===== config.mk =====
export PLATFORM = ihp-sg13g2
export DESIGN_NAME = sr_frame_serializer_flat
export DESIGN_NICKNAME = d
export VERILOG_FILES = /design/src/rtl/sr_frame_serializer_if.sv /design/src/rtl/sr_frame_serializer.sv /design/src/flat_wrapper.sv
export SDC_FILE = /design/constraint.sdc
export NUM_CORES = 1
export LEC_CHECK = 0
export ABC_CLOCK_PERIOD_IN_PS = 6900
export CAP_MARGIN = 10
export CORE_MARGIN = 24
export CORE_UTILIZATION = 50
export DETAILED_ROUTE_END_ITERATION = 12
export DONT_BUFFER_PORTS = 1
export PLACE_DENSITY = 0.78
export SYNTH_ARGS = -nofsm -noshare
export SYNTH_HDL_FRONTEND = slang
export SYNTH_SLANG_ARGS = --single-unit

===== constraint.sdc =====
create_clock -name clk -period 6.9 [get_ports clk]
set_clock_uncertainty 0.15 [all_clocks]
set_input_delay 0.69 -clock clk [delete_from_list [all_inputs] [get_ports clk]]
set_output_delay 0.69 -clock clk [all_outputs]
set_load 0.1 [all_outputs]

===== src/rtl/sr_frame_serializer_if.sv =====
// Handshake and data bundle between the register file, the frame serializer
// and the off-chip shift-register chain.
interface sr_frame_serializer_if #(
  parameter int SIZESRSTAT = 88,
  parameter int SIZESRDYN  = 16
);
  logic                  sel_stat;
  logic                  sel_dyn;
  logic                  lsb_first;
  logic                  start;
  logic [SIZESRSTAT-1:0] stat_reg;
  logic [SIZESRDYN-1:0]  dyn_reg;
  logic [SIZESRSTAT-1:0] stat_latch;
  logic [SIZESRDYN-1:0]  dyn_latch;
  logic                  sr_data;
  logic                  sr_clk;
  logic                  sr_load;
  logic                  busy;
  logic                  done;

  // Requester side: drives the frame request and word sources.
  modport master (
    output sel_stat, sel_dyn, lsb_first, start, stat_reg, dyn_reg,
    input  stat_latch, dyn_latch, sr_data, sr_clk, sr_load, busy, done
  );

  // Serializer side.
  modport slave (
    input  sel_stat, sel_dyn, lsb_first, start, stat_reg, dyn_reg,
    output stat_latch, dyn_latch, sr_data, sr_clk, sr_load, busy, done
  );
endinterface


===== src/rtl/sr_frame_serializer.sv =====
// Frame serializer: captures the static and/or dynamic word on an accepted
// START and shifts the frame out as data / shift clock / load strobe, each
// half-period lasting DIV system clocks. All outputs come straight from flops.
module sr_frame_serializer #(
  parameter int SIZESRSTAT = 88,
  parameter int SIZESRDYN  = 16,
  parameter int DIV        = 2
) (
  input  logic                  clk,
  input  logic                  rst,
  sr_frame_serializer_if.slave  bus
);

  localparam int TOT = SIZESRSTAT + SIZESRDYN;
  localparam int CW  = $clog2(TOT + 1);
  localparam int DW  = $clog2(DIV + 1);
  localparam logic [DW-1:0] DIV_LAST = DW'(DIV - 1);

  typedef enum logic [2:0] {
    IDLE,
    SHIFT_LO,
    SHIFT_HI,
    LOAD,
    FIN
  } state_t;

  state_t                state, state_n;
  logic [DW-1:0]         div_cnt, div_n;
  logic [CW-1:0]         bit_cnt, bit_n;
  logic [CW-1:0]         frame_len, len_n;
  logic [TOT-1:0]        shifter, shift_n;
  logic [SIZESRSTAT-1:0] stat_latch_q, stat_latch_n;
  logic [SIZESRDYN-1:0]  dyn_latch_q, dyn_latch_n;
  logic                  sr_data_q, sr_data_n;
  logic                  sr_clk_q, sr_clk_n;
  logic                  sr_load_q, sr_load_n;
  logic                  busy_q, busy_n;
  logic                  done_q, done_n;

  logic [SIZESRSTAT-1:0] stat_ord;
  logic [SIZESRDYN-1:0]  dyn_ord;
  logic [TOT-1:0]        frame;

  function automatic logic [SIZESRSTAT-1:0] rev_stat(input logic [SIZESRSTAT-1:0] v);
    logic [SIZESRSTAT-1:0] r;
    for (int i = 0; i < SIZESRSTAT; i++) r[i] = v[SIZESRSTAT-1-i];
    return r;
  endfunction

  function automatic logic [SIZESRDYN-1:0] rev_dyn(input logic [SIZESRDYN-1:0] v);
    logic [SIZESRDYN-1:0] r;
    for (int i = 0; i < SIZESRDYN; i++) r[i] = v[SIZESRDYN-1-i];
    return r;
  endfunction

  // State, counters, shifter, latches and output flops.
  // NOTE: sequential state uses non-blocking assignments so every flop samples
  // pre-edge values regardless of statement order.
  always_ff @(posedge clk or posedge rst) begin
    if (rst) begin
      state        <= IDLE;
      div_cnt      <= '0;
      bit_cnt      <= '0;
      frame_len    <= '0;
      // NOTE: the shifter is ordinary flops, not a RAM, so it is reset like
      // everything else; a reset mid-frame leaves no stale bits behind.
      shifter      <= '0;
      stat_latch_q <= '0;
      dyn_latch_q  <= '0;
      sr_data_q    <= 1'b0;
      sr_clk_q     <= 1'b0;
      sr_load_q    <= 1'b0;
      busy_q       <= 1'b0;
      done_q       <= 1'b0;
    end else begin
      state        <= state_n;
      div_cnt      <= div_n;
      bit_cnt      <= bit_n;
      frame_len    <= len_n;
      shifter      <= shift_n;
      stat_latch_q <= stat_latch_n;
      dyn_latch_q  <= dyn_latch_n;
      sr_data_q    <= sr_data_n;
      sr_clk_q     <= sr_clk_n;
      sr_load_q    <= sr_load_n;
      busy_q       <= busy_n;
      done_q       <= done_n;
    end
  end

  // Next state plus next values of every output flop, derived from the state
  // being entered so outputs line up with the state register.
  always_comb begin
    // NOTE: every variable gets a default first; a missed branch would
    // otherwise infer a latch.
    state_n      = state;
    div_n        = div_cnt;
    bit_n        = bit_cnt;
    len_n        = frame_len;
    shift_n      = shifter;
    stat_latch_n = stat_latch_q;
    dyn_latch_n  = dyn_latch_q;
    sr_data_n    = 1'b0;
    sr_clk_n     = 1'b0;
    sr_load_n    = 1'b0;
    busy_n       = 1'b0;
    done_n       = 1'b0;

    // Each word is bit-reversed on its own when LSB-first is requested, then
    // the frame is packed so it always leaves from the shifter's MSB.
    stat_ord = bus.lsb_first ? rev_stat(bus.stat_reg) : bus.stat_reg;
    dyn_ord  = bus.lsb_first ? rev_dyn(bus.dyn_reg) : bus.dyn_reg;
    frame    = bus.sel_stat ? {stat_ord, dyn_ord} : {dyn_ord, {SIZESRSTAT{1'b0}}};

    case (state)
      IDLE: begin
        if (bus.start && (bus.sel_stat || bus.sel_dyn)) begin
          if (bus.sel_stat) stat_latch_n = bus.stat_reg;
          if (bus.sel_dyn)  dyn_latch_n  = bus.dyn_reg;
          shift_n   = frame;
          len_n     = (bus.sel_stat ? CW'(SIZESRSTAT) : CW'(0)) +
                      (bus.sel_dyn  ? CW'(SIZESRDYN)  : CW'(0));
          div_n     = '0;
          bit_n     = '0;
          state_n   = SHIFT_LO;
          busy_n    = 1'b1;
          sr_data_n = frame[TOT-1];
        end
      end

      SHIFT_LO: begin
        busy_n    = 1'b1;
        sr_data_n = shifter[TOT-1];
        if (div_cnt == DIV_LAST) begin
          div_n    = '0;
          state_n  = SHIFT_HI;
          sr_clk_n = 1'b1;
        end else begin
          div_n = div_cnt + DW'(1);
        end
      end

      SHIFT_HI: begin
        busy_n    = 1'b1;
        sr_data_n = shifter[TOT-1];
        sr_clk_n  = 1'b1;
        if (div_cnt == DIV_LAST) begin
          div_n    = '0;
          bit_n    = bit_cnt + CW'(1);
          sr_clk_n = 1'b0;
          if ((bit_cnt + CW'(1)) == frame_len) begin
            state_n   = LOAD;
            sr_data_n = 1'b0;
            sr_load_n = 1'b1;
          end else begin
            shift_n   = {shifter[TOT-2:0], 1'b0};
            sr_data_n = shifter[TOT-2];
            state_n   = SHIFT_LO;
          end
        end else begin
          div_n = div_cnt + DW'(1);
        end
      end

      LOAD: begin
        busy_n    = 1'b1;
        sr_load_n = 1'b1;
        if (div_cnt == DIV_LAST) begin
          div_n     = '0;
          state_n   = FIN;
          busy_n    = 1'b0;
          sr_load_n = 1'b0;
          done_n    = 1'b1;
        end else begin
          div_n = div_cnt + DW'(1);
        end
      end

      FIN: begin
        state_n = IDLE;
      end

      default: begin
        state_n = IDLE;
      end
    endcase
  end

  assign bus.stat_latch = stat_latch_q;
  assign bus.dyn_latch  = dyn_latch_q;
  assign bus.sr_data    = sr_data_q;
  assign bus.sr_clk     = sr_clk_q;
  assign bus.sr_load    = sr_load_q;
  assign bus.busy       = busy_q;
  assign bus.done       = done_q;

endmodule


===== src/flat_wrapper.sv =====
// flat-port wrapper written by rule: the top's interface ports become plain ports
module sr_frame_serializer_flat 
#(
  parameter int SIZESRSTAT = 88,
  parameter int SIZESRDYN  = 16,
  parameter int DIV        = 2
)
  (clk, rst, bus_sel_stat, bus_sel_dyn, bus_lsb_first, bus_start, bus_stat_reg, bus_dyn_reg, bus_stat_latch, bus_dyn_latch, bus_sr_data, bus_sr_clk, bus_sr_load, bus_busy, bus_done);
  sr_frame_serializer_if #(.SIZESRSTAT(SIZESRSTAT), .SIZESRDYN(SIZESRDYN)) bus_i ();
  input  logic clk;
  input  logic rst;
  input wire logic [$bits(bus_i.sel_stat)-1:0] bus_sel_stat;
  input wire logic [$bits(bus_i.sel_dyn)-1:0] bus_sel_dyn;
  input wire logic [$bits(bus_i.lsb_first)-1:0] bus_lsb_first;
  input wire logic [$bits(bus_i.start)-1:0] bus_start;
  input wire logic [$bits(bus_i.stat_reg)-1:0] bus_stat_reg;
  input wire logic [$bits(bus_i.dyn_reg)-1:0] bus_dyn_reg;
  output wire logic [$bits(bus_i.stat_latch)-1:0] bus_stat_latch;
  output wire logic [$bits(bus_i.dyn_latch)-1:0] bus_dyn_latch;
  output wire logic [$bits(bus_i.sr_data)-1:0] bus_sr_data;
  output wire logic [$bits(bus_i.sr_clk)-1:0] bus_sr_clk;
  output wire logic [$bits(bus_i.sr_load)-1:0] bus_sr_load;
  output wire logic [$bits(bus_i.busy)-1:0] bus_busy;
  output wire logic [$bits(bus_i.done)-1:0] bus_done;
  assign bus_i.sel_stat = bus_sel_stat;
  assign bus_i.sel_dyn = bus_sel_dyn;
  assign bus_i.lsb_first = bus_lsb_first;
  assign bus_i.start = bus_start;
  assign bus_i.stat_reg = bus_stat_reg;
  assign bus_i.dyn_reg = bus_dyn_reg;
  assign bus_stat_latch = bus_i.stat_latch;
  assign bus_dyn_latch = bus_i.dyn_latch;
  assign bus_sr_data = bus_i.sr_data;
  assign bus_sr_clk = bus_i.sr_clk;
  assign bus_sr_load = bus_i.sr_load;
  assign bus_busy = bus_i.busy;
  assign bus_done = bus_i.done;
  sr_frame_serializer #(.SIZESRSTAT(SIZESRSTAT), .SIZESRDYN(SIZESRDYN), .DIV(DIV)) u_core (.clk(clk), .rst(rst), .bus(bus_i));
endmodule

==> results by group, run 1 <==
Die
  • Ports: 219
  • Die Y: 251 microns
  • Initial Util: 0.516
  • Die ar.: 62900 sq um
  • Rows: 52
  • Core Area: 39800 sq um
  • Die X: 251 microns
  • Tap Cells: 0

Setup path
  • Signal arrival time at the worst endpoint: 2580 ps
  • Top cell by count, worst path: buf_1
  • Worst setup SP type: flip-flop
  • Critical path's slowest cell: o21ai_1
  • Crit-path cells: nand3_1, nor4_1, a221oi_1, o21ai_1, buf_1, buf_1, buf_1, buf_1, buf_1, buf_1, a21o_1
  • Critical path peak fanout: 8
  • Crit Path Category: flip-flop to flip-flop
  • CP bufs+invs: 6
  • Max stage delay on crit path: just under 300 ps
  • Crit path capture type: flip-flop
  • Worst Path Required: 6920 ps
  • CP top delay family: buffers and inverters

Route
  • Drt total wl: 39500 microns
  • Iter 0 DRT Violations: 510
  • WL/cell: 34.5 microns
  • DRT Pass-1 Iters: 4
  • Number of remaining DRC errors: 0
  • Vias/cell: 6.64
  • DRT Metal2 WL: 20000 microns
  • Metal3 routed WL: 19000 microns
  • Metal4 wire len: 505 microns
  • Via count: 7604
  • DRT antenna net count: 0

GRT
  • Total grt overflow: 0
  • Initial antenna violation count: 0
  • First-pass GRT wire length: 59400 microns
  • Gr usage total: 0.0815
  • Metal4 GRT Util: 0.000553
  • GR Layer Usage Metal3: 0.139
  • Largest net degree at the start of global routing: 122
  • Vias in the first global route: 7999
  • GR Util Metal2: 0.191
  • GRT busiest layer: Metal2

STA
  • Setup_tns: 0 ps
  • Fin. max-slew vios: 0
  • Slew HR: 0.748
  • Tmin final: ~2600 ps
  • Final Hold Viols: 0
  • Worst slew pin tran: about 630 ps
  • RSZ-0062 raised after global routing: false
  • Max-fanout violation count: 0
  • Setup Viol. Count Final: 0
  • Setup ws final: 4340 ps
  • F_max: 0.391 GHz
  • Share of the clock period used by the worst path: 0.371

Power and ir drop
  • Maximum VDD drop: between 4000 and 5000 uV
  • Pwr Density: about 260 nW/um^2
  • Leak Pwr: 1260 nW

Synth
  • Most frequent cell after synthesis: dfrbpq_1
  • Top cell type by total area after synthesis: dfrbpq_1
  • Syn_nets: ~1.2k
  • Register area share after synthesis: 0.544
  • Flops & latches, synth: 228
  • Ys Warns: 1
  • Post-synth top cells: 228 x dfrbpq_1, 194 x mux2_1, 115 x o21ai_1
  • Mean cell area of the mapped netlist: 19.1 sq um
  • Top cells by area, synth: dfrbpq_1 54%, mux2_1 17%, a21o_1 5.7%, o21ai_1 5.1%, nand2_1 3.9%
  • Yosys cell types: 28
  • Mapped Cells: between 1k and 1.5k
  • Synth top area share: 0.544
  • Main synth FF type: dfrbpq_1
  • Synthesized area: around 20000 sq um

Placement
  • DP Area: 20500 sq um
  • Dpl cells: 1103
  • Gpl congestion: 0.560
  • Hpwl dp: 31000 microns
  • Place WS: 4110 ps
  • Port bufs: 0

CTS
  • # Post-CTS Setup Buffers: 0
  • Clock buffer depth: 3
  • CTS Sinks: 228
  • CTS Hold Buffers Added: 0
  • Reg clk slew, reported paths: 30 ps
  • # H-tree levels: 3
  • CTS resizes: 0
  • CTS tree: built
  • Clock buffer count from CTS: 38
  • Root buffer cell: buf_8
  • Worst-Skew Late Latency: 290 ps

Run status
  • Status: complete, no violations

Finish
  • Share of cells above drive strength 1: 0.0384
  • ANT cells: 0
  • Nets: 1253
  • P&R area growth vs syn: 8.11%
  • FILL cells: 1983
  • Final std cells w/o fill: about 1.1k
  • Post-layout instance area: 22200 sq um

Run
  • Reported max-cap violation count: 0

Worst hold path
  • Hold WC Path Type: flip-flop to flip-flop
==> path summary, 6_finish.rpt <==
kind | from | end | slack (ps) | depth (start not counted)
min in group asynchronous | rst | u_core.bus.stat_latch[35]$_DFFE_PP0P_ | 610 | 1
max reg2reg | u_core.bit_cnt[0]$_DFFE_PP0P_ | u_core.shifter[45]$_DFFE_PP0P_ | 4340 | 11
max in group asynchronous | rst | u_core.bus.dyn_latch[0]$_DFFE_PP0P_ | 4950 | 5
min | u_core.div_cnt[1]$_DFFE_PP0P_ | u_core.div_cnt[1]$_DFFE_PP0P_ | 140 | 1
min reg2reg | u_core.div_cnt[1]$_DFFE_PP0P_ | u_core.div_cnt[1]$_DFFE_PP0P_ | 140 | 1
max | u_core.bit_cnt[0]$_DFFE_PP0P_ | u_core.shifter[45]$_DFFE_PP0P_ | 4340 | 11
==> area by class of cell <==
type,instances,area (sq um),area share
Clock inverter,1,10.9,0.000490
Sequential cell,228,11200,0.503
Clock buffer,41,1660,0.0749
Inverter,93,506,0.0228
Timing Repair Buffer,107,777,0.0350
Multi-Input combinational cell,675,8090,0.364
==> power breakdown <==
group,total (mW),switching [mW],internal [mW]
registers,3.92,1.32,2.60
logic,0.800,0.369,0.431
clock network,1.17,0.397,0.769
total,5.89,2.08,3.80
==> flip-flops by register name (all words and copies together) (netlist names) <==
name                   cells
u_core.bus.stat_latch     88
u_core.bus.sr_data         1
u_core.bus.busy            1
u_core.bus.dyn_latch      16
u_core.frame_len           3
u_core.shifter           104
u_core.bit_cnt             7
u_core.bus.done            1
u_core.state               3
u_core.div_cnt             2
u_core.bus.sr_load         1
u_core.bus.sr_clk          1
==> per-stage QoR <==
| stage | power, mW | utilization | hold WS [ps] |
|---|---|---|---|
| 2_1_floorplan | 4.54 | - | 113 |
| 3_3_place_gp | 4.71 | 0.516 | 125 |
| 3_5_place_dp | 4.74 | 0.516 | 129 |
| 4_1_cts | 5.91 | 0.558 | 137 |
| 5_1_grt | 6.09 | 0.558 | 150 |
| 6_report | 5.89 | 0.558 | 136 |
==> layer usage <==
metal	share of wire	vias up
Metal5	0	-
Metal2	0.51	3523
Metal4	0.013	0
Metal1	-	3990
Metal3	0.48	91
==> layout by cell type (no fill, tap or decap) <==
cell	n
a21o_1	92
a21oi_1	24
a221oi_1	2
and2_1	4
and3_1	3
buf_1	107
buf_16	32
buf_8	9
dfrbpq_1	228
inv_1	93
inv_4	1
mux2_1	194
nand2_1	111
nand2b_1	22
nand2b_2	1
nand3_1	39
nand3b_1	5
nand4_1	17
nor2_1	25
nor2b_1	4
nor3_1	5
nor3_2	1
nor4_1	2
o21ai_1	115
or2_1	3
or3_1	1
xnor2_1	3
xor2_1	2
==> cells by family (layout without fill, tap and decap cells) <==
family          count (synthesis)  count (layout)  synth area share
flops                         228             228             0.544
mux                           194             194             0.171
xor+xnor                        5               5           0.00353
buf+inv                       173             242            0.0628
simple gates                  243             243            0.0992
compound gates                233             233             0.120
(Power assumes the default switching activity.)
==> run 2, diff against run 1 <==
--- a/config.mk
+++ b/config.mk
@@ -5,13 +5,13 @@
 export SDC_FILE = /design/constraint.sdc
 export NUM_CORES = 1
 export LEC_CHECK = 0
-export ABC_CLOCK_PERIOD_IN_PS = 6900
+export ABC_CLOCK_PERIOD_IN_PS = 2200
 export CAP_MARGIN = 10
 export CORE_MARGIN = 24
 export CORE_UTILIZATION = 50
 export DETAILED_ROUTE_END_ITERATION = 12
 export DONT_BUFFER_PORTS = 1
-export PLACE_DENSITY = 0.78
+export PLACE_DENSITY = 0.81
 export SYNTH_ARGS = -nofsm -noshare
 export SYNTH_HDL_FRONTEND = slang
 export SYNTH_SLANG_ARGS = --single-unit
==> constraint.sdc (replaced) <==
create_clock -name clk -period 2.2 [get_ports clk]
set_clock_uncertainty 0.15 [all_clocks]
set_input_delay 0.22 -clock clk [delete_from_list [all_inputs] [get_ports clk]]
set_output_delay 0.22 -clock clk [all_outputs]
set_load 0.1 [all_outputs]
==> results by group, run 2 (synthesis gave the netlist of run 1 again) <==
GRT
  • Largest net degree at the start of global routing: 122 (unchanged)
  • Vias in the first global route: 8887 (+11%)
  • First-pass GRT wire length: 67700 microns (+14%)
  • Gr usage total: 0.0929 (+0.0114)
  • Metal4 GRT Util: 0.00159 (+0.00104)
  • GR Util Metal2: 0.232 (+0.0403)
  • Total grt overflow: 0 (unchanged)
  • GRT busiest layer: Metal2
  • Initial antenna violation count: 0 (unchanged)
  • GR Layer Usage Metal3: 0.147 (+0.00798)

Finish
  • Share of cells above drive strength 1: 0.0452 (+0.00674)
  • ANT cells: 0 (unchanged)
  • P&R area growth vs syn: 18.3%
  • Reg with most FFs: u_core.shifter
  • Post-layout instance area: 24300 sq um (+9.4%)
  • Most frequent cells in the layout: 228 x dfrbpq_1, 194 x mux2_1, 121 x buf_1
  • Storage cell area: 11200 sq um (unchanged)
  • Most common cell after layout, fill and taps aside: dfrbpq_1
  • Multi-input combinational cell area: 8090 sq um (unchanged)
  • FILL cells: 1826 (-7.9%)
  • Nets: 1392 (+11%)
  • Max reg flops: 104 (unchanged)

Route
  • Number of remaining DRC errors: 0 (unchanged)
  • DRT antenna net count: 0 (unchanged)
  • Drt total wl: 44800 microns (+13%)
  • Vias/cell: 6.57 (-1.0%)
  • Via count: 8438 (+11%)
  • DRT Pass-1 Iters: 5 (+1)
  • WL/cell: 34.9 microns (+1.1%)
  • Iter 0 DRT Violations: 533 (+4.5%)

Power and ir drop
  • Share of power burned in registers: 0.656 (-0.010)
  • Maximum VDD drop: 14000 uV (+240%)
  • Combinational power share: 0.149 (+0.013)
  • Pwr Density: 773 nW/um^2 (+190%)
  • Leak Pwr: 1190 nW (-6.3%)
  • Clock group share of total power: 0.196 (-0.002)
  • Internal power: 12.1 mW (+220%)
  • Total net switching power: 6.69 mW (+220%)
  • Pwr Total: 18.8 mW (+220%)
  • Switching share of total power: 0.356 (+0.00227)

Setup path
  • Worst Setup EP: u_core.shifter[82]$_DFFE_PP0P_
  • Worst setup SP type: flip-flop
  • Crit path capture type: flip-flop
  • Critical path peak fanout: 8 (unchanged)
  • Worst Path Required: 2220 ps (-4700 ps)
  • CP Launch Point: u_core.bit_cnt[3]$_DFFE_PP0P_
  • Reg2reg setup slack: 200 ps (-4140 ps)
  • RR Startpoint: u_core.bit_cnt[3]$_DFFE_PP0P_
  • Worst r2r dst: u_core.shifter[82]$_DFFE_PP0P_
  • Crit Path Category: flip-flop to flip-flop
  • Signal arrival time at the worst endpoint: 2020 ps (-560 ps)
  • Worst reg2reg path depth: 10 (-1)

Run
  • Reported max-cap violation count: 0 (unchanged)

Worst hold path
  • Hold WC Path Type: input port to flip-flop

Run status
  • Failing checks: negative hold slack
  • Status: complete, but fails checks

CTS
  • Root buffer cell: buf_8
  • Clock buffer depth: 3 (unchanged)
  • CTS resizes: 0 (unchanged)
  • Worst-Skew Late Latency: 290 ps (about the same)
  • Clock buffer count from CTS: 38 (unchanged)
  • CTS tree: built
  • CTS Sinks: 228 (unchanged)
  • Reg clk slew, reported paths: 30 ps (about the same)
  • # H-tree levels: 3 (unchanged)

Placement
  • Hpwl dp: 31200 microns (+0.54%)
  • DP Area: 20800 sq um (+1.1%)
  • Place WS: 202 ps (-3910 ps)
  • Port bufs: 0 (unchanged)
  • Gpl congestion: 0.561 (+0.23%)

STA
  • Max-fanout violation count: 0 (unchanged)
  • Tmin final: 2000 ps (-562 ps)
  • Final Hold Viols: 2 (+2)
  • RSZ-0062 raised after global routing: false
  • Fin. max-slew vios: 0 (unchanged)
  • Setup_tns: 0 ps (unchanged)
  • Worst slew pin tran: 498 ps (-134 ps)
  • Share of the clock period used by the worst path: 0.908 (+0.537)
  • Slew HR: 0.802 (+0.0535)
  • Setup ws final: 203 ps (-4140 ps)
  • WHS: -3.40 ps (-140 ps)
  • Setup Viol. Count Final: 0 (unchanged)
  • F_max: 0.501 GHz (+28%)

Die
  • Die ar.: 62900 sq um (unchanged)
  • Tap Cells: 0 (unchanged)
  • Ports: 219 (unchanged)
  • Die Y: 251 microns (unchanged)
  • Rows: 52 (unchanged)
  • Die X: 251 microns (unchanged)
  • Initial Util: 0.516 (unchanged)
  • Core Area: 39800 sq um (unchanged)
run 2: area by class of cell:
cell class / instances / share of cell area
clock buffer: 41 / 0.0685
clock inverter: 1 / 0.000448
inverter: 93 / 0.0211
multi-input combinational: 675 / 0.333
sequential: 228 / 0.460
timing repair buffer: 246 / 0.118
run 2: worst min-delay path by stage:
stage                                        startpoint                              end  depth (start not counted)
after detailed placement  u_core.shifter[0]$_DFFE_PP0P_    u_core.shifter[0]$_DFFE_PP0P_                          2
final                                      bus_sel_stat  u_core.shifter[102]$_DFFE_PP0P_                          3
after CTS                                  bus_sel_stat  u_core.shifter[102]$_DFFE_PP0P_                          3
after floorplan           u_core.shifter[0]$_DFFE_PP0P_    u_core.shifter[0]$_DFFE_PP0P_                          2
after global routing                    bus_dyn_reg[15]    u_core.shifter[0]$_DFFE_PP0P_                          2
after global placement    u_core.shifter[0]$_DFFE_PP0P_    u_core.shifter[0]$_DFFE_PP0P_                          2
run 2: what timing repair did:
item / CTS / global route
setup endpoints to repair: 0 / 21
setup buffers: 0 / 2
endpoints found under the hold margin: 121 / 1
hold buffers: 109 / 3
run 2: critical path, stage by stage, from the launching register on:
cell and delay (ps):
dfrbpq_1 220, buf_1 140, nand3_1 120, or2_1 150, a221oi_1 260, o21ai_1 140, buf_8 120, buf_1 120
buf_1 160, o21ai_1 180, a21o_1 120
run 2: metal layers:
layer	up-vias	routed length (microns)	share of wire
Metal3	196	20000	0.45
Metal4	4	1040	0.023
Metal5	-	49	0.0011
Metal2	3974	23700	0.53
Metal1	4264	-	-
run 2: metrics by stage:
step | utilization | std cells
floorplan | - | 1076
global placement | 0.522 | 1127
detailed placement | 0.522 | 1127
CTS | 0.609 | 1278
global route | 0.610 | 1284
finish | 0.610 | 1284
run 2: power by group through the flow:
stage	clock, mW	sequential [mW]	combinational (mW)
after floorplan	0	12.0	2.18
after global placement	0	12.3	2.47
after detailed placement	0	12.4	2.58
after CTS	3.67	12.3	2.73
after global routing	3.84	12.5	3.10
final	3.67	12.3	2.79
==> run 3, diff against run 2 <==
--- a/config.mk
+++ b/config.mk
@@ -5,13 +5,12 @@
 export SDC_FILE = /design/constraint.sdc
 export NUM_CORES = 1
 export LEC_CHECK = 0
-export ABC_CLOCK_PERIOD_IN_PS = 2200
+export ABC_CLOCK_PERIOD_IN_PS = 1900
 export CAP_MARGIN = 10
-export CORE_MARGIN = 24
 export CORE_UTILIZATION = 50
 export DETAILED_ROUTE_END_ITERATION = 12
 export DONT_BUFFER_PORTS = 1
-export PLACE_DENSITY = 0.81
+export PLACE_DENSITY = 0.78
 export SYNTH_ARGS = -nofsm -noshare
 export SYNTH_HDL_FRONTEND = slang
 export SYNTH_SLANG_ARGS = --single-unit
==> constraint.sdc (replaced) <==
create_clock -name clk -period 1.9 [get_ports clk]
set_clock_uncertainty 0.15 [all_clocks]
set_input_delay 0.19 -clock clk [delete_from_list [all_inputs] [get_ports clk]]
set_output_delay 0.19 -clock clk [all_outputs]
set_load 0.1 [all_outputs]
==> results by group, run 3 (synthesis gave the netlist of run 1 again) <==
Finish
  • Reg with most FFs: u_core.shifter
  • Share of cells above drive strength 1: 0.0607 (+0.0155)
  • Most common cell after layout, fill and taps aside: dfrbpq_1
  • Storage cell area: 11200 sq um (about the same)
  • Multi-input combinational cell area: 8090 sq um (unchanged)
  • Final std cells w/o fill: 1290 (+0.47%)
  • Most frequent cells in the layout: 226 x dfrbpq_1, 194 x mux2_1, 115 x o21ai_1
  • FILL cells: 1907 (+4.4%)
  • Nets: 1394 (+0.14%)
  • Max reg flops: 104 (unchanged)
  • P&R area growth vs syn: 19.0%

Setup path
  • Signal arrival time at the worst endpoint: 1840 ps (-180 ps)
  • CP bufs+invs: 4 (unchanged)
  • Max stage delay on crit path: 260 ps (about the same)
  • CP top delay family: compound AO/OA/AOI/OAI gates
  • Critical path's slowest cell: a221oi_1
  • Crit path capture type: flip-flop
  • Critical path peak fanout: 8 (unchanged)
  • Crit-path cells: nand3_1, or2_1, a221oi_1, o21ai_1, buf_8, buf_8, buf_2, buf_2, o21ai_1, a21o_1
  • Crit Path Category: flip-flop to flip-flop
  • Worst setup SP type: flip-flop
  • Worst Path Required: 1930 ps (-290 ps)

Route
  • Iter 0 DRT Violations: 471 (-12%)
  • Vias/cell: 6.51 (-1.0%)
  • Via count: 8392 (-0.55%)
  • DRT Pass-1 Iters: 4 (-1)
  • WL/cell: 33.4 microns (-4.2%)
  • DRT antenna net count: 0 (unchanged)
  • Number of remaining DRC errors: 0 (unchanged)
  • DRT Metal2 WL: 22200 microns (-6.4%)
  • Metal3 routed WL: 19700 microns (-1.5%)
  • Drt total wl: 43100 microns (-3.7%)
  • Metal4 wire len: 1250 microns (+20%)

Placement
  • Port bufs: 0 (unchanged)
  • Place WS: 64.9 ps (-137 ps)
  • Gpl congestion: 0.565 (+0.69%)
  • Dpl cells: 1127 (unchanged)
  • Hpwl dp: 30000 microns (-3.7%)

CTS
  • Worst-Skew Late Latency: 290 ps (about the same)
  • Clock buffer depth: 3 (unchanged)
  • Root buffer cell: buf_8
  • Reg clk slew, reported paths: 20 ps (about the same)
  • CTS Sinks: 228 (unchanged)
  • Clock buffer count from CTS: 38 (unchanged)
  • CTS tree: built
  • # H-tree levels: 3 (unchanged)

Run status
  • Status: complete, no violations

STA
  • WHS: 13.5 ps (+16.9 ps)
  • Worst slew pin tran: 495 ps (-2.09 ps)
  • F_max: 0.551 GHz (+10%)
  • Share of the clock period used by the worst path: 0.955 (+0.0473)
  • Slew HR: 0.802 (+0.000832)
  • Max-fanout violation count: 0 (unchanged)
  • Setup Viol. Count Final: 0 (unchanged)
  • Fin. max-slew vios: 0 (unchanged)
  • Setup ws final: 85.5 ps (-118 ps)
  • Final Hold Viols: 0 (-2)
  • Tmin final: 1810 ps (-182 ps)
  • Setup_tns: 0 ps (unchanged)

Power and ir drop
  • Pwr Density: 890 nW/um^2 (+15%)
  • Leak Pwr: 1210 nW (+2.4%)
  • Maximum VDD drop: 19700 uV (+41%)
  • Pwr Total: 21.7 mW (+16%)

Die
  • Initial Util: 0.508 (-0.00853)
  • Ports: 219 (unchanged)
  • Die ar.: 56500 sq um (-10%)
  • Tap Cells: 0 (unchanged)
  • Die X: 238 microns (-5.2%)
  • Rows: 53 (+1.9%)
  • Core Area: 40500 sq um (+1.7%)
  • Die Y: 238 microns (-5.2%)

Worst hold path
  • Hold WC Path Type: input port to flip-flop

GRT
  • Gr usage total: 0.0990 (+0.00606)
  • Initial antenna violation count: 0 (unchanged)
  • Vias in the first global route: 8824 (-0.71%)
  • Total grt overflow: 0 (unchanged)
  • Largest net degree at the start of global routing: 122 (unchanged)
  • First-pass GRT wire length: 66300 microns (-2.1%)

Run
  • Reported max-cap violation count: 0 (unchanged)
[run 3: power by group]
part / internal [mW] / switching [mW]
sequential: 9.45 / 4.77
combinational: 1.81 / 1.45
clock: 2.79 / 1.47
total: 14.1 / 7.69
[run 3: worst register-to-register path, stage by stage (launching register included)]
cell and delay, ps:
dfrbpq_2 230, nand3_1 120, or2_1 150, a221oi_1 260
o21ai_1 150, buf_8 120, buf_8 90, buf_2 80
buf_2 110, o21ai_1 130, a21o_1 100
[run 3: repair_timing]
| action | CTS | global route |
|---|---|---|
| setup buffers | 0 | 4 |
| resized for setup | 0 | 4 |
| endpoints found under the setup margin | 0 | 36 |
| hold buffers | 111 | 0 |
| endpoints found under the hold margin | 122 | 0 |
[run 3: final timing paths]
kind,start,slack (ps),to,cells after the start
max,u_core.bit_cnt[4]$_DFFE_PP0P_,90,u_core.shifter[57]$_DFFE_PP0P_,10
min,bus_sel_stat,10,u_core.shifter[101]$_DFFE_PP0P_,4
max reg2reg,u_core.bit_cnt[4]$_DFFE_PP0P_,90,u_core.shifter[57]$_DFFE_PP0P_,10
min reg2reg,u_core.div_cnt[1]$_DFFE_PP0P_,130,u_core.div_cnt[1]$_DFFE_PP0P_,1
max in group asynchronous,rst,650,u_core.shifter[93]$_DFFE_PP0P_,5
min in group asynchronous,rst,420,u_core.shifter[30]$_DFFE_PP0P_,3
[run 3: final cells by class]
| class | instances | share of cell area |
|---|---|---|
| clock buffers | 41 | 0.0680 |
| inverters | 93 | 0.0209 |
| repair buffers | 248 | 0.122 |
| clock inverters | 1 | 0.000445 |
| multi-input cells | 675 | 0.331 |
| flip-flops and latches | 228 | 0.457 |
| diodes | 4 | 0.000890 |
[run 3: routing by layer]
metal,share of wire,track usage
Metal2,0.51,0.243
Metal3,0.46,0.160
Metal4,0.029,0.000990
Metal5,0,0
[run 3: stage by stage]
step                      cell area, sq um  utilization
final                                24500        0.604
after global routing                 24400        0.603
after CTS                            24400        0.602
after detailed placement             20900        0.516
after global placement               20900        0.516
after floorplan                      20600            -
